`src/rtl/tx_pipe_arbiter_pkg.sv`:
```
// Shared definitions for the TX/RX pipe arbitration blocks: default pipe
// word geometry, arbiter state encoding and pipe-word field helpers.
package tx_pipe_arbiter_pkg;

  localparam int DEF_MAC_WIDTH   = 8;
  localparam int DEF_TKEEP_WIDTH = 1;
  localparam int DEF_CNT_WIDTH   = 16;

  // Arbiter state encoding, shared with the rx-side modules.
  typedef enum logic {
    ST_IDLE   = 1'b0,
    ST_LOCKED = 1'b1
  } arb_state_e;

  // Pipe word layout: {tlast, data[MAC_WIDTH-1:0], keep[TKEEP_WIDTH-1:0]}.
  function automatic int tlast_bit(input int nic_width);
    return nic_width - 1;
  endfunction

  function automatic int data_lsb(input int tkeep_width);
    return tkeep_width;
  endfunction

  function automatic int data_msb(input int nic_width);
    return nic_width - 2;
  endfunction

endpackage

```
`src/rtl/tx_pipe_arbiter_rr_pick2.sv`:
```
// Combinational 2-way round-robin pick: a lone requester wins outright,
// on contention the source that did not win last time gets the grant.
module tx_pipe_arbiter_rr_pick2 (
  input  logic [1:0] req,
  input  logic       last_grant,
  output logic       valid,
  output logic       winner
);

  // Winner selection with round-robin tie break.
  always_comb begin
    valid  = |req;
    winner = 1'b0;
    if (req == 2'b11) begin
      winner = ~last_grant;
    end else begin
      winner = req[1];
    end
  end

endmodule

```
`src/rtl/tx_pipe_arbiter.sv`:
```
// Frame-granular two-source arbiter for the TX FIFO pipe write port.
// Locks onto one producer from its first word until the word carrying
// tlast is accepted, so frames never interleave in the TX FIFO.
//
// state     | meaning
// ----------+-------------------------------------------------------------
// ST_IDLE   | no frame owned; all acks low; pick a winner from pending reqs
// ST_LOCKED | granted source wired straight through to the TX FIFO port
module tx_pipe_arbiter
  import tx_pipe_arbiter_pkg::*;
#(
  parameter int MAC_WIDTH   = DEF_MAC_WIDTH,
  parameter int TKEEP_WIDTH = DEF_TKEEP_WIDTH,
  parameter int NIC_WIDTH   = MAC_WIDTH + TKEEP_WIDTH + 1,
  parameter int CNT_WIDTH   = DEF_CNT_WIDTH
) (
  input  logic                 clk,
  input  logic                 reset,
  input  logic [NIC_WIDTH-1:0] src0_pipe_write_data,
  input  logic                 src0_pipe_write_req,
  output logic                 src0_pipe_write_ack,
  input  logic [NIC_WIDTH-1:0] src1_pipe_write_data,
  input  logic                 src1_pipe_write_req,
  output logic                 src1_pipe_write_ack,
  output logic [NIC_WIDTH-1:0] TX_FIFO_pipe_write_data,
  output logic                 TX_FIFO_pipe_write_req,
  input  logic                 TX_FIFO_pipe_write_ack,
  output logic                 busy,
  output logic                 grant,
  output logic [CNT_WIDTH-1:0] frame_count0,
  output logic [CNT_WIDTH-1:0] frame_count1
);

  localparam int TLAST = tlast_bit(NIC_WIDTH);

  arb_state_e           state_q, state_d;
  logic                 grant_q, grant_d;
  logic                 last_grant_q, last_grant_d;
  logic [CNT_WIDTH-1:0] cnt0_q, cnt0_d;
  logic [CNT_WIDTH-1:0] cnt1_q, cnt1_d;

  logic                 pick_valid;
  logic                 pick_winner;
  logic [NIC_WIDTH-1:0] sel_data;
  logic                 sel_req;
  logic                 last_xfer;

  tx_pipe_arbiter_rr_pick2 u_pick (
    .req        ({src1_pipe_write_req, src0_pipe_write_req}),
    .last_grant (last_grant_q),
    .valid      (pick_valid),
    .winner     (pick_winner)
  );

  // Source mux keyed by the registered grant; req never depends on the FIFO ack.
  always_comb begin
    sel_data  = grant_q ? src1_pipe_write_data : src0_pipe_write_data;
    sel_req   = grant_q ? src1_pipe_write_req  : src0_pipe_write_req;
    last_xfer = (state_q == ST_LOCKED) && sel_req && TX_FIFO_pipe_write_ack
                && sel_data[TLAST];
  end

  // Next-state, grant bookkeeping, frame counting and port steering.
  always_comb begin
    state_d                 = state_q;
    grant_d                 = grant_q;
    last_grant_d            = last_grant_q;
    cnt0_d                  = cnt0_q;
    cnt1_d                  = cnt1_q;
    TX_FIFO_pipe_write_data = '0;
    TX_FIFO_pipe_write_req  = 1'b0;
    src0_pipe_write_ack     = 1'b0;
    src1_pipe_write_ack     = 1'b0;

    case (state_q)
      ST_IDLE: begin
        if (pick_valid) begin
          grant_d = pick_winner;
          state_d = ST_LOCKED;
        end
      end
      ST_LOCKED: begin
        TX_FIFO_pipe_write_data = sel_data;
        TX_FIFO_pipe_write_req  = sel_req;
        if (grant_q) begin
          src1_pipe_write_ack = TX_FIFO_pipe_write_ack;
        end else begin
          src0_pipe_write_ack = TX_FIFO_pipe_write_ack;
        end
        // Frame ends only when the tlast word is actually accepted.
        if (last_xfer) begin
          state_d      = ST_IDLE;
          last_grant_d = grant_q;
          if (grant_q) begin
            cnt1_d = cnt1_q + CNT_WIDTH'(1);
          end else begin
            cnt0_d = cnt0_q + CNT_WIDTH'(1);
          end
        end
      end
      default: state_d = ST_IDLE;
    endcase
  end

  // State and counter registers; last_grant resets to 1 so source 0 wins first.
  always_ff @(posedge clk) begin
    if (reset) begin
      state_q      <= ST_IDLE;
      grant_q      <= 1'b0;
      last_grant_q <= 1'b1;
      cnt0_q       <= '0;
      cnt1_q       <= '0;
    end else begin
      state_q      <= state_d;
      grant_q      <= grant_d;
      last_grant_q <= last_grant_d;
      cnt0_q       <= cnt0_d;
      cnt1_q       <= cnt1_d;
    end
  end

  assign busy         = (state_q == ST_LOCKED);
  assign grant        = grant_q;
  assign frame_count0 = cnt0_q;
  assign frame_count1 = cnt1_q;

endmodule
```
`config.mk`:
```
export PLATFORM = asap7
export DESIGN_NAME = tx_pipe_arbiter
export DESIGN_NICKNAME = d
export VERILOG_FILES = /design/src/rtl/tx_pipe_arbiter_pkg.sv /design/src/rtl/tx_pipe_arbiter_rr_pick2.sv /design/src/rtl/tx_pipe_arbiter.sv
export SDC_FILE = /design/constraint.sdc
export NUM_CORES = 1
export LEC_CHECK = 0
export ABC_CLOCK_PERIOD_IN_PS = 230
export BUFFER_PORTS_ARGS = -buffer_cell BUFx2_ASAP7_75t_R
export CORE_MARGIN = 1
export CORE_UTILIZATION = 41
export CORNER = BC
export CTS_CLUSTER_SIZE = 16
export DETAILED_ROUTE_END_ITERATION = 10
export GPL_ROUTABILITY_DRIVEN = 1
export GPL_TIMING_DRIVEN = 0
export PLACE_DENSITY_LB_ADDON = 0.3
export SLEW_MARGIN = 0
export SYNTH_ARGS = -nofsm -noshare
export SYNTH_HDL_FRONTEND = slang
export SYNTH_SLANG_ARGS = --single-unit
```
`constraint.sdc`:
```
# times in ps, capacitances in fF
create_clock -name clk -period 230 [get_ports clk]
set_input_delay 11.5 -clock clk [delete_from_list [all_inputs] [get_ports clk]]
set_output_delay 11.5 -clock clk [all_outputs]
set_load 5 [all_outputs]
```
Yosys cells after proc, flatten, opt, wreduce, memory -nomap -nowiden. Cells that the tools add are included.

Word-level logic and storage cells: 31. Bits in registers: 35. Output and inout bits: 47. Input bits: 25.

Equality and inequality tests: 1. $add $sub $neg: 2. Reductions and logical operators: 8. Muxes and demuxes: 12. Bitwise logic cells: 3.

Operators by type and width (count): adder 16 x 1 -> 16 bit, second input constant (2); two-way mux 10 bit (2); two-way mux 1 bit (9); AND reduction 3 bit (2); AND reduction 2 bit (2); logical AND 1 bit (3); inverter 1 bit (3); equality test 2 bit, second input constant (1); case mux 1 bit (2 select lines) (1); OR reduction 2 bit (1).

Logic depth before layout (Yosys ltp). Gate-level depths: netlist (run 1).

Word-level depth: 6. Gate-level depth with buffers: 6. Mapped depth without buffers: 4.

By module. A second synthesis (run 1) with hierarchy kept.

Cell total of the unflattened synthesis: 247. Area, all modules: 29.539 um2.

Modules (own cells, without submodules): tx_pipe_arbiter (area an instance 29.277 um2, cells each 244, seq. area each 10.206 um2, times used 1); tx_pipe_arbiter_rr_pick2 (area an instance 0.262 um2, cells each 3, seq. area each 0.000 um2, times used 1).

Worst setup path after synthesis (run 1). No wires, ideal clock.

Path type: flip-flop to flip-flop. Start: reg cnt1_q[7], in the netlist frame_count1[7]. End: reg cnt1_q[13], in the netlist frame_count1[13]. Library setup time: 14.5 ps. Buffers on the path: 1. Stages on the path, launching flop included: 6. Period minus slack after synthesis: 174.2 ps. Setup slack: 55.8 ps. Data required time: 215.5 ps. Arrival time: 159.8 ps. Cells stage by stage: DFFHQNx1 > OR2x2 > OR5x1 > BUFx2 > OR5x1 > OAI21x1.

Cells in the longest elaborated chain, start to end: 1.

RTL lines: start, declared (RTL line tx_pipe_arbiter.sv:40) `logic [CNT_WIDTH-1:0] cnt1_q, cnt1_d;`; start signal, assigned (RTL line tx_pipe_arbiter.sv:118) `cnt1_q <= cnt1_d;`; adder 16 x 1 -> 16 bit (RTL line tx_pipe_arbiter.sv:95) `cnt1_d = cnt1_q + CNT_WIDTH'(1);`.

Every way passes these cells. A chain may end at the register's enable or synchronous reset.

Final worst setup path (run 1).
Start: reg grant_q, in the netlist grant. End: out TX_FIFO_pipe_write_data[2].

Cells in the longest elaborated chain, start to end: 2.

RTL lines: start, declared (RTL line tx_pipe_arbiter.sv:37) `logic grant_q, grant_d;`; start signal, assigned (RTL line tx_pipe_arbiter.sv:115) `grant_q <= grant_d;`; two-way mux 10 bit (RTL line tx_pipe_arbiter.sv:57) `sel_data = grant_q ? src1_pipe_write_data : src0_pipe_write_data;`; two-way mux 10 bit (RTL line tx_pipe_arbiter.sv:75) `case (state_q)`; end, declared (RTL line tx_pipe_arbiter.sv:25) `output logic [NIC_WIDTH-1:0] TX_FIFO_pipe_write_data,`.

Every way passes these cells.

==> out/results.ini, run 1 <==
[place]
dpl.hpwl_um = 592
placed_area_um2 = 40.0
port_buffers = 71
routabilityCongestion = 0.522

[drt]
pre_repair_dr_iteration_count = 4
drt-total-wl_um = 749
dr_drc_count = 0
num_vias = 2916
drt.antenna.violating_nets = 0
drt_first_iter_violations = 98
routed_via_density = 6.83
wl_per_cell_um = 1.75

[die]
number_of_top_level_pins = 72
num_rows = 32
die_area_um2 = 120
floorplan.core_area_um2 = 77.0
die-width_um = 11.0
die_extent_in_y_um = 11.0
start_util_pct = 42.8

[yosys]
yosys.cell_types.count = 28
post_synth_main_area_contributors = DFFHQNx1_ASAP7_75t_R, AND2x2_ASAP7_75t_R, OR4x1_ASAP7_75t_R, INVx1_ASAP7_75t_R, AO21x1_ASAP7_75t_R
synthMostInstantiatedCell = INVx1_ASAP7_75t_R
post-synth-top-area-cell = DFFHQNx1_ASAP7_75t_R
syn-mean-instance-area_um2 = 0.116
synthFlopType = DFFHQNx1_ASAP7_75t_R
synth_async_sr_flop_share_pct = 0
synth_seq_area_share_pct = 31.0
syn-num-nets = 308
synthCells = 283
yosys_warnings = 1
number_of_synthesized_register_bits = 35
synth.cell_area_um2 = 32.9
synth_top_area_share_pct = 31.0
synth_top_cells_by_count = INVx1_ASAP7_75t_R, DFFHQNx1_ASAP7_75t_R, AND2x2_ASAP7_75t_R

[clock_network]
cts_max_path_buffers = 2
cts_root_buf = BUFx2_ASAP7_75t_R
clock_transition_at_path_regs_ps = 26
cts.sink_count = 35
worstSkewPairLatency_ps = 39
cts_tree = done
tritoncts_buffer_count = 5
cts_max_level = 2

[pwr]
ir_worst_vdd_mv = 2.96
power_density_over_the_cells_nw_per_um2 = 10900
internal-power_mw = 0.321
power.share.clock_pct = 30.3
proportion_of_power_drawn_by_flip_flops_and_latches_pct = 51.8
power.net_switching_mw = 0.124
power_frac_comb_pct = 17.9
fin_total_pwr_mw = 0.445
power.switching_fraction_pct = 27.8
power_leakage_nw = 25.8

[critical_path]
cp.arrival_ps = 191
crit_type = reg2out
worstSetupStartpointType = flip-flop
worst-endpoint-required_ps = 219
setup.worst_path.end_class = output pin
critPathMaxFanout = 10

[timing]
final_max_slew_viol_count = 0
max_slew.worst_pin.slew_ps = 48.8
clock.fmax_ghz = 4.95
report.final.setup_viol = 0
totalNegativeSetupSlack_ps = 0
timing.hold.ws_ps = 6.28
hold_violations = 0
timing.clock.skew_ps = 3.11
unrepaired_setup_endpoints_after_global_routing = no
final_min_period_over_clock_period_pct = 87.9
final_min_period_ps = 202
slew_headroom_pct = 84.7

[final_layout]
fin_area_um2 = 40.7
layout.core_utilization_pct = 52.9
fill_cells = 463
area_delta_synth_final_pct = 23.6
antenna_cells = 0
post_route_cells_drive_above_1_share_pct = 43.5
layout.nets = 387

[global_routing]
global_route.overflow_total = 0
pin_count_of_the_biggest_net_entering_global_routing = 11
number_of_global_route_vias_before_repair = 2765
grtUsageTotal_pct = 7.69
grt_first_pass_wirelength_mm = 1.23

[job]
cap_viol_max_count = 0

[hold_path]
holdCritPathClass = in2reg

[outcome]
run_status = completed

[per-layer routing]
layer	GRT usage [%]	wire, µm
M7	0	0
M6	0	0
M5	2.97	45
M4	2.92	63
M3	15.2	362
M2	16.3	277
[worst max-delay path, stage by stage (launching register included)]
cell and delay [ps]:
DFFHQNx1_ASAP7_75t_R 39, BUFx3_ASAP7_75t_R 20, INVx3_ASAP7_75t_R 14, BUFx2_ASAP7_75t_R 25, AO21x1_ASAP7_75t_R 19, AND2x2_ASAP7_75t_R 13
BUFx2_ASAP7_75t_R 19
[path summary, 6_finish.rpt]
kind / slack, ps / startpoint / cells after the start / end
max: 28 / grant$_SDFFE_PP0P_ / 6 / TX_FIFO_pipe_write_data[2]
min: 6 / src0_pipe_write_req / 3 / busy$_SDFF_PP0_
max reg2reg: 46 / frame_count1[0]$_SDFFE_PP0P_ / 5 / frame_count1[11]$_SDFFE_PP0P_
min reg2reg: 45 / frame_count1[12]$_SDFFE_PP0P_ / 1 / frame_count1[12]$_SDFFE_PP0P_
[cell families (layout without fill, tap and decap cells)]
kind of cell    after synthesis  in the layout  share of synthesized area, %
simple gates                143            143                          42.5
buf+inv                      56            136                          9.34
compound gates               46             46                          15.8
flops                        35             35                          31.0
xor+xnor                      3              3                          1.46
[power by group through the flow]
stage / sequential [mW] / clock, mW / combinational (mW)
after floorplan: 0.240 / 0 / 0.0551
after global placement: 0.240 / 0 / 0.0790
after detailed placement: 0.240 / 0 / 0.0795
after CTS: 0.230 / 0.136 / 0.0800
after global routing: 0.231 / 0.142 / 0.0831
final: 0.230 / 0.135 / 0.0796
[repair_timing]
| item | in CTS | in global routing |
|---|---|---|
| endpoints found under the hold margin | 3 | 0 |
| setup buffers | 0 | 0 |
| gates resized for setup | 0 | 0 |
| hold buffers | 1 | 0 |
[cell type report]
type	instances	area [µm²]	area share [%]
sequential	35	10.2	25.1
multi-input combinational	192	19.7	48.3
buffer	16	1.27	3.11
clock buffer	8	0.671	1.65
tap	64	1.87	4.58
inverter	40	1.81	4.44
timing repair buffer	72	5.25	12.9
[placed cells by master (no fill, tap or decap), drive strengths merged]
cell and instances:
AND2 26, AND3 15, AND4 3, AND5 8
AO21 19, AO221 1, AO31 3, AOI21 2
AOI211 1, BUF 96, DFFHQN 35, INV 40
NAND2 5, NOR2 16, NOR3 7, OA21 6
OA211 4, OAI21 10, OR2 14, OR3 15
OR4 22, OR5 12, XNOR2 3
[registers in the layout, summed over array words and instances, names as in the netlist]
| register | cells |
|---|---|
| frame_count1 | 16 |
| grant | 1 |
| busy | 1 |
| last_grant_q | 1 |
| frame_count0 | 16 |
[per-stage QoR]
stage	worst slack, ps	cells
after floorplan	55.7	283
after global placement	48.2	418
after detailed placement	47.4	418
after CTS	28.3	427
after global routing	19.6	427
final	27.8	427
(Power assumes the default switching activity.)
==> run 2, diff against run 1 <==
CORE_ASPECT_RATIO = 0.8   (was not set)
==> run 2 against run 1 <==
Against the previous run: non-clock buffer count unchanged; via count fell by 2.1%; final cell count is 1.6% lower; global-route usage fell by 0.17 points; combinational power is essentially flat; design area decreased by 0.32%; power up 2.6%; critical endpoint is now TX_FIFO_pipe_write_data[3].
==> out/results.ini, run 2 (synthesized netlist as in run 1, its figures left out) <==
[die]
number_of_top_level_pins = 72  ; unchanged
die_extent_in_y_um = 10.0  ; -8.6%
die_area_um2 = 120  ; +0.19%
start_util_pct = 42.1  ; -0.68 points
num_rows = 29  ; -9.4%
die-width_um = 12.0  ; +9.7%
floorplan.core_area_um2 = 78.2  ; +1.6%

[timing]
clock.fmax_ghz = 5.01  ; +1.2%
final_min_period_over_clock_period_pct = 86.8  ; -1.1 points
totalNegativeSetupSlack_ps = 0  ; unchanged
timing.hold.ws_ps = 7.61  ; +1.33 ps
timing.clock.skew_ps = 3.02  ; -0.0914 ps
unrepaired_setup_endpoints_after_global_routing = no
report.final.setup_viol = 0  ; unchanged
final_max_slew_viol_count = 0  ; unchanged
final_min_period_ps = 200  ; -2.45 ps
slew_headroom_pct = 85.1  ; +0.37 points
max_slew.worst_pin.slew_ps = 47.6  ; -1.19 ps
hold_violations = 0  ; unchanged

[place]
port_buffers = 71  ; unchanged
dpl.hpwl_um = 595  ; +0.54%
place.detailed.instances = 412  ; -1.4%
routabilityCongestion = 0.501  ; -4.1%

[global_routing]
grtUsageTotal_pct = 7.51  ; -0.17 points
global_route.overflow_total = 0  ; unchanged
grt_first_pass_wirelength_mm = 1.21  ; -1.2%
number_of_global_route_vias_before_repair = 2730  ; -1.3%
pin_count_of_the_biggest_net_entering_global_routing = 11  ; unchanged

[drt]
drt_first_iter_violations = 77  ; -21%
num_vias = 2855  ; -2.1%
routed_via_density = 6.80  ; -0.46%
dr_drc_count = 0  ; unchanged
drt.antenna.violating_nets = 0  ; unchanged
drt-total-wl_um = 749  ; unchanged
wl_per_cell_um = 1.78  ; +1.7%
pre_repair_dr_iteration_count = 3  ; -1

[hold_path]
worstHoldStart = src0_pipe_write_req
holdCritPathClass = in2reg

[critical_path]
cp.arrival_ps = 188  ; -2 ps
worst-endpoint-required_ps = 219  ; about the same
crit_type = reg2out
critPathMaxFanout = 10  ; unchanged
worstSetupStartpointType = flip-flop
worstSetupStartpoint = grant$_SDFFE_PP0P_
rr_startpoint = frame_count1[0]$_SDFFE_PP0P_
setup.worst_path.end_class = output pin

[pwr]
power_leakage_nw = 25.9  ; +0.38%
proportion_of_power_drawn_by_flip_flops_and_latches_pct = 50.4  ; -1.4 points
ir_worst_vdd_mv = 3.39  ; +14%
power_density_over_the_cells_nw_per_um2 = 11200  ; +3.0%
power.net_switching_mw = 0.122  ; -1.3%
internal-power_mw = 0.334  ; +4.2%
power_frac_comb_pct = 17.5  ; -0.4 points
power.share.clock_pct = 32.1  ; +1.8 points
power.switching_fraction_pct = 26.7  ; -1.1 points

[final_layout]
layout.nets = 387  ; unchanged
area_delta_synth_final_pct = 23.2
multiInputGateArea_um2 = 19.7  ; unchanged
post_route_cells_drive_above_1_share_pct = 43.4  ; -0.16 points
seqCellArea_um2 = 10.2  ; unchanged
fill_cells = 458  ; -1.1%
most-common-layout-cells = BUFx2_ASAP7_75t_R, INVx1_ASAP7_75t_R, DFFHQNx1_ASAP7_75t_R
mostFrequentLayoutCell = BUFx2_ASAP7_75t_R
finalNonFillerCells = 420  ; -1.6%
antenna_cells = 0  ; unchanged

[clock_network]
post_cts_resize_count = 0  ; unchanged
cts_max_path_buffers = 2  ; unchanged
cts_tree = done
tritoncts_buffer_count = 5  ; unchanged
cts_root_buf = BUFx2_ASAP7_75t_R
clock_transition_at_path_regs_ps = 23  ; -2 ps
worstSkewPairLatency_ps = 38  ; about the same
cts.sink_count = 35  ; unchanged
cts_setup_buffers = 0  ; unchanged
cts_max_level = 2  ; unchanged

[job]
cap_viol_max_count = 0  ; unchanged

[outcome]
run_status = completed

[run 2: area by class of cell]
type                       instances  share of cell area [%]
inverter                          40                    4.45
timing repair buffer              72                    12.9
clock buffer                       7                    1.76
tap                               58                    4.17
sequential                        35                    25.1
multi-input combinational        192                    48.4
buffer                            16                    3.13
[run 2: worst paths after layout]
kind | slack (ps) | end | cells past startpoint
hold reg to reg | 44 | frame_count1[12]$_SDFFE_PP0P_ | 1
setup / recovery | 30 | TX_FIFO_pipe_write_data[3] | 6
hold / removal | 8 | busy$_SDFF_PP0_ | 3
setup reg to reg | 45 | frame_count1[13]$_SDFFE_PP0P_ | 5
[run 2: critical path, cell delays in order (launching register included)]
cell and delay, ps:
DFFHQNx1_ASAP7_75t_R 37, BUFx3_ASAP7_75t_R 21, BUFx2_ASAP7_75t_R 25, AND2x2_ASAP7_75t_R 19
AO21x1_ASAP7_75t_R 15, AND2x2_ASAP7_75t_R 13, BUFx2_ASAP7_75t_R 19
[run 2: layer usage]
metal	wire, µm	track usage [%]	up-vias
M1	-	-	1152
M2	303	17.4	1471
M3	332	13.8	175
M4	64	2.80	57
M5	49	2.78	0
M6	0	0	0
M7	0	0	-
[run 2: power groups by stage]
stage                     registers [mW]  clock network (mW)  logic, mW
after CTS                          0.230               0.147     0.0798
after global placement             0.240                   0     0.0789
final                              0.230               0.147     0.0797
after detailed placement           0.240                   0     0.0793
after global routing               0.230               0.153     0.0829
after floorplan                    0.240                   0     0.0551
[run 2: repair_timing]
action	in CTS	in global routing
hold buffers	1	0
hold endpoints to repair	4	0
endpoints found under the setup margin	0	0
[run 2: stage by stage]
step                      area (µm²)  power [mW]  setup WS, ps  util, %
after floorplan                 32.9       0.295          55.7        -
after global placement          39.8       0.319          46.4     50.9
after detailed placement        39.8       0.319          47.2     50.9
after CTS                       40.6       0.457          30.2     51.9
after global routing            40.6       0.466          22.1     51.9
final                           40.6       0.457          30.3     51.9
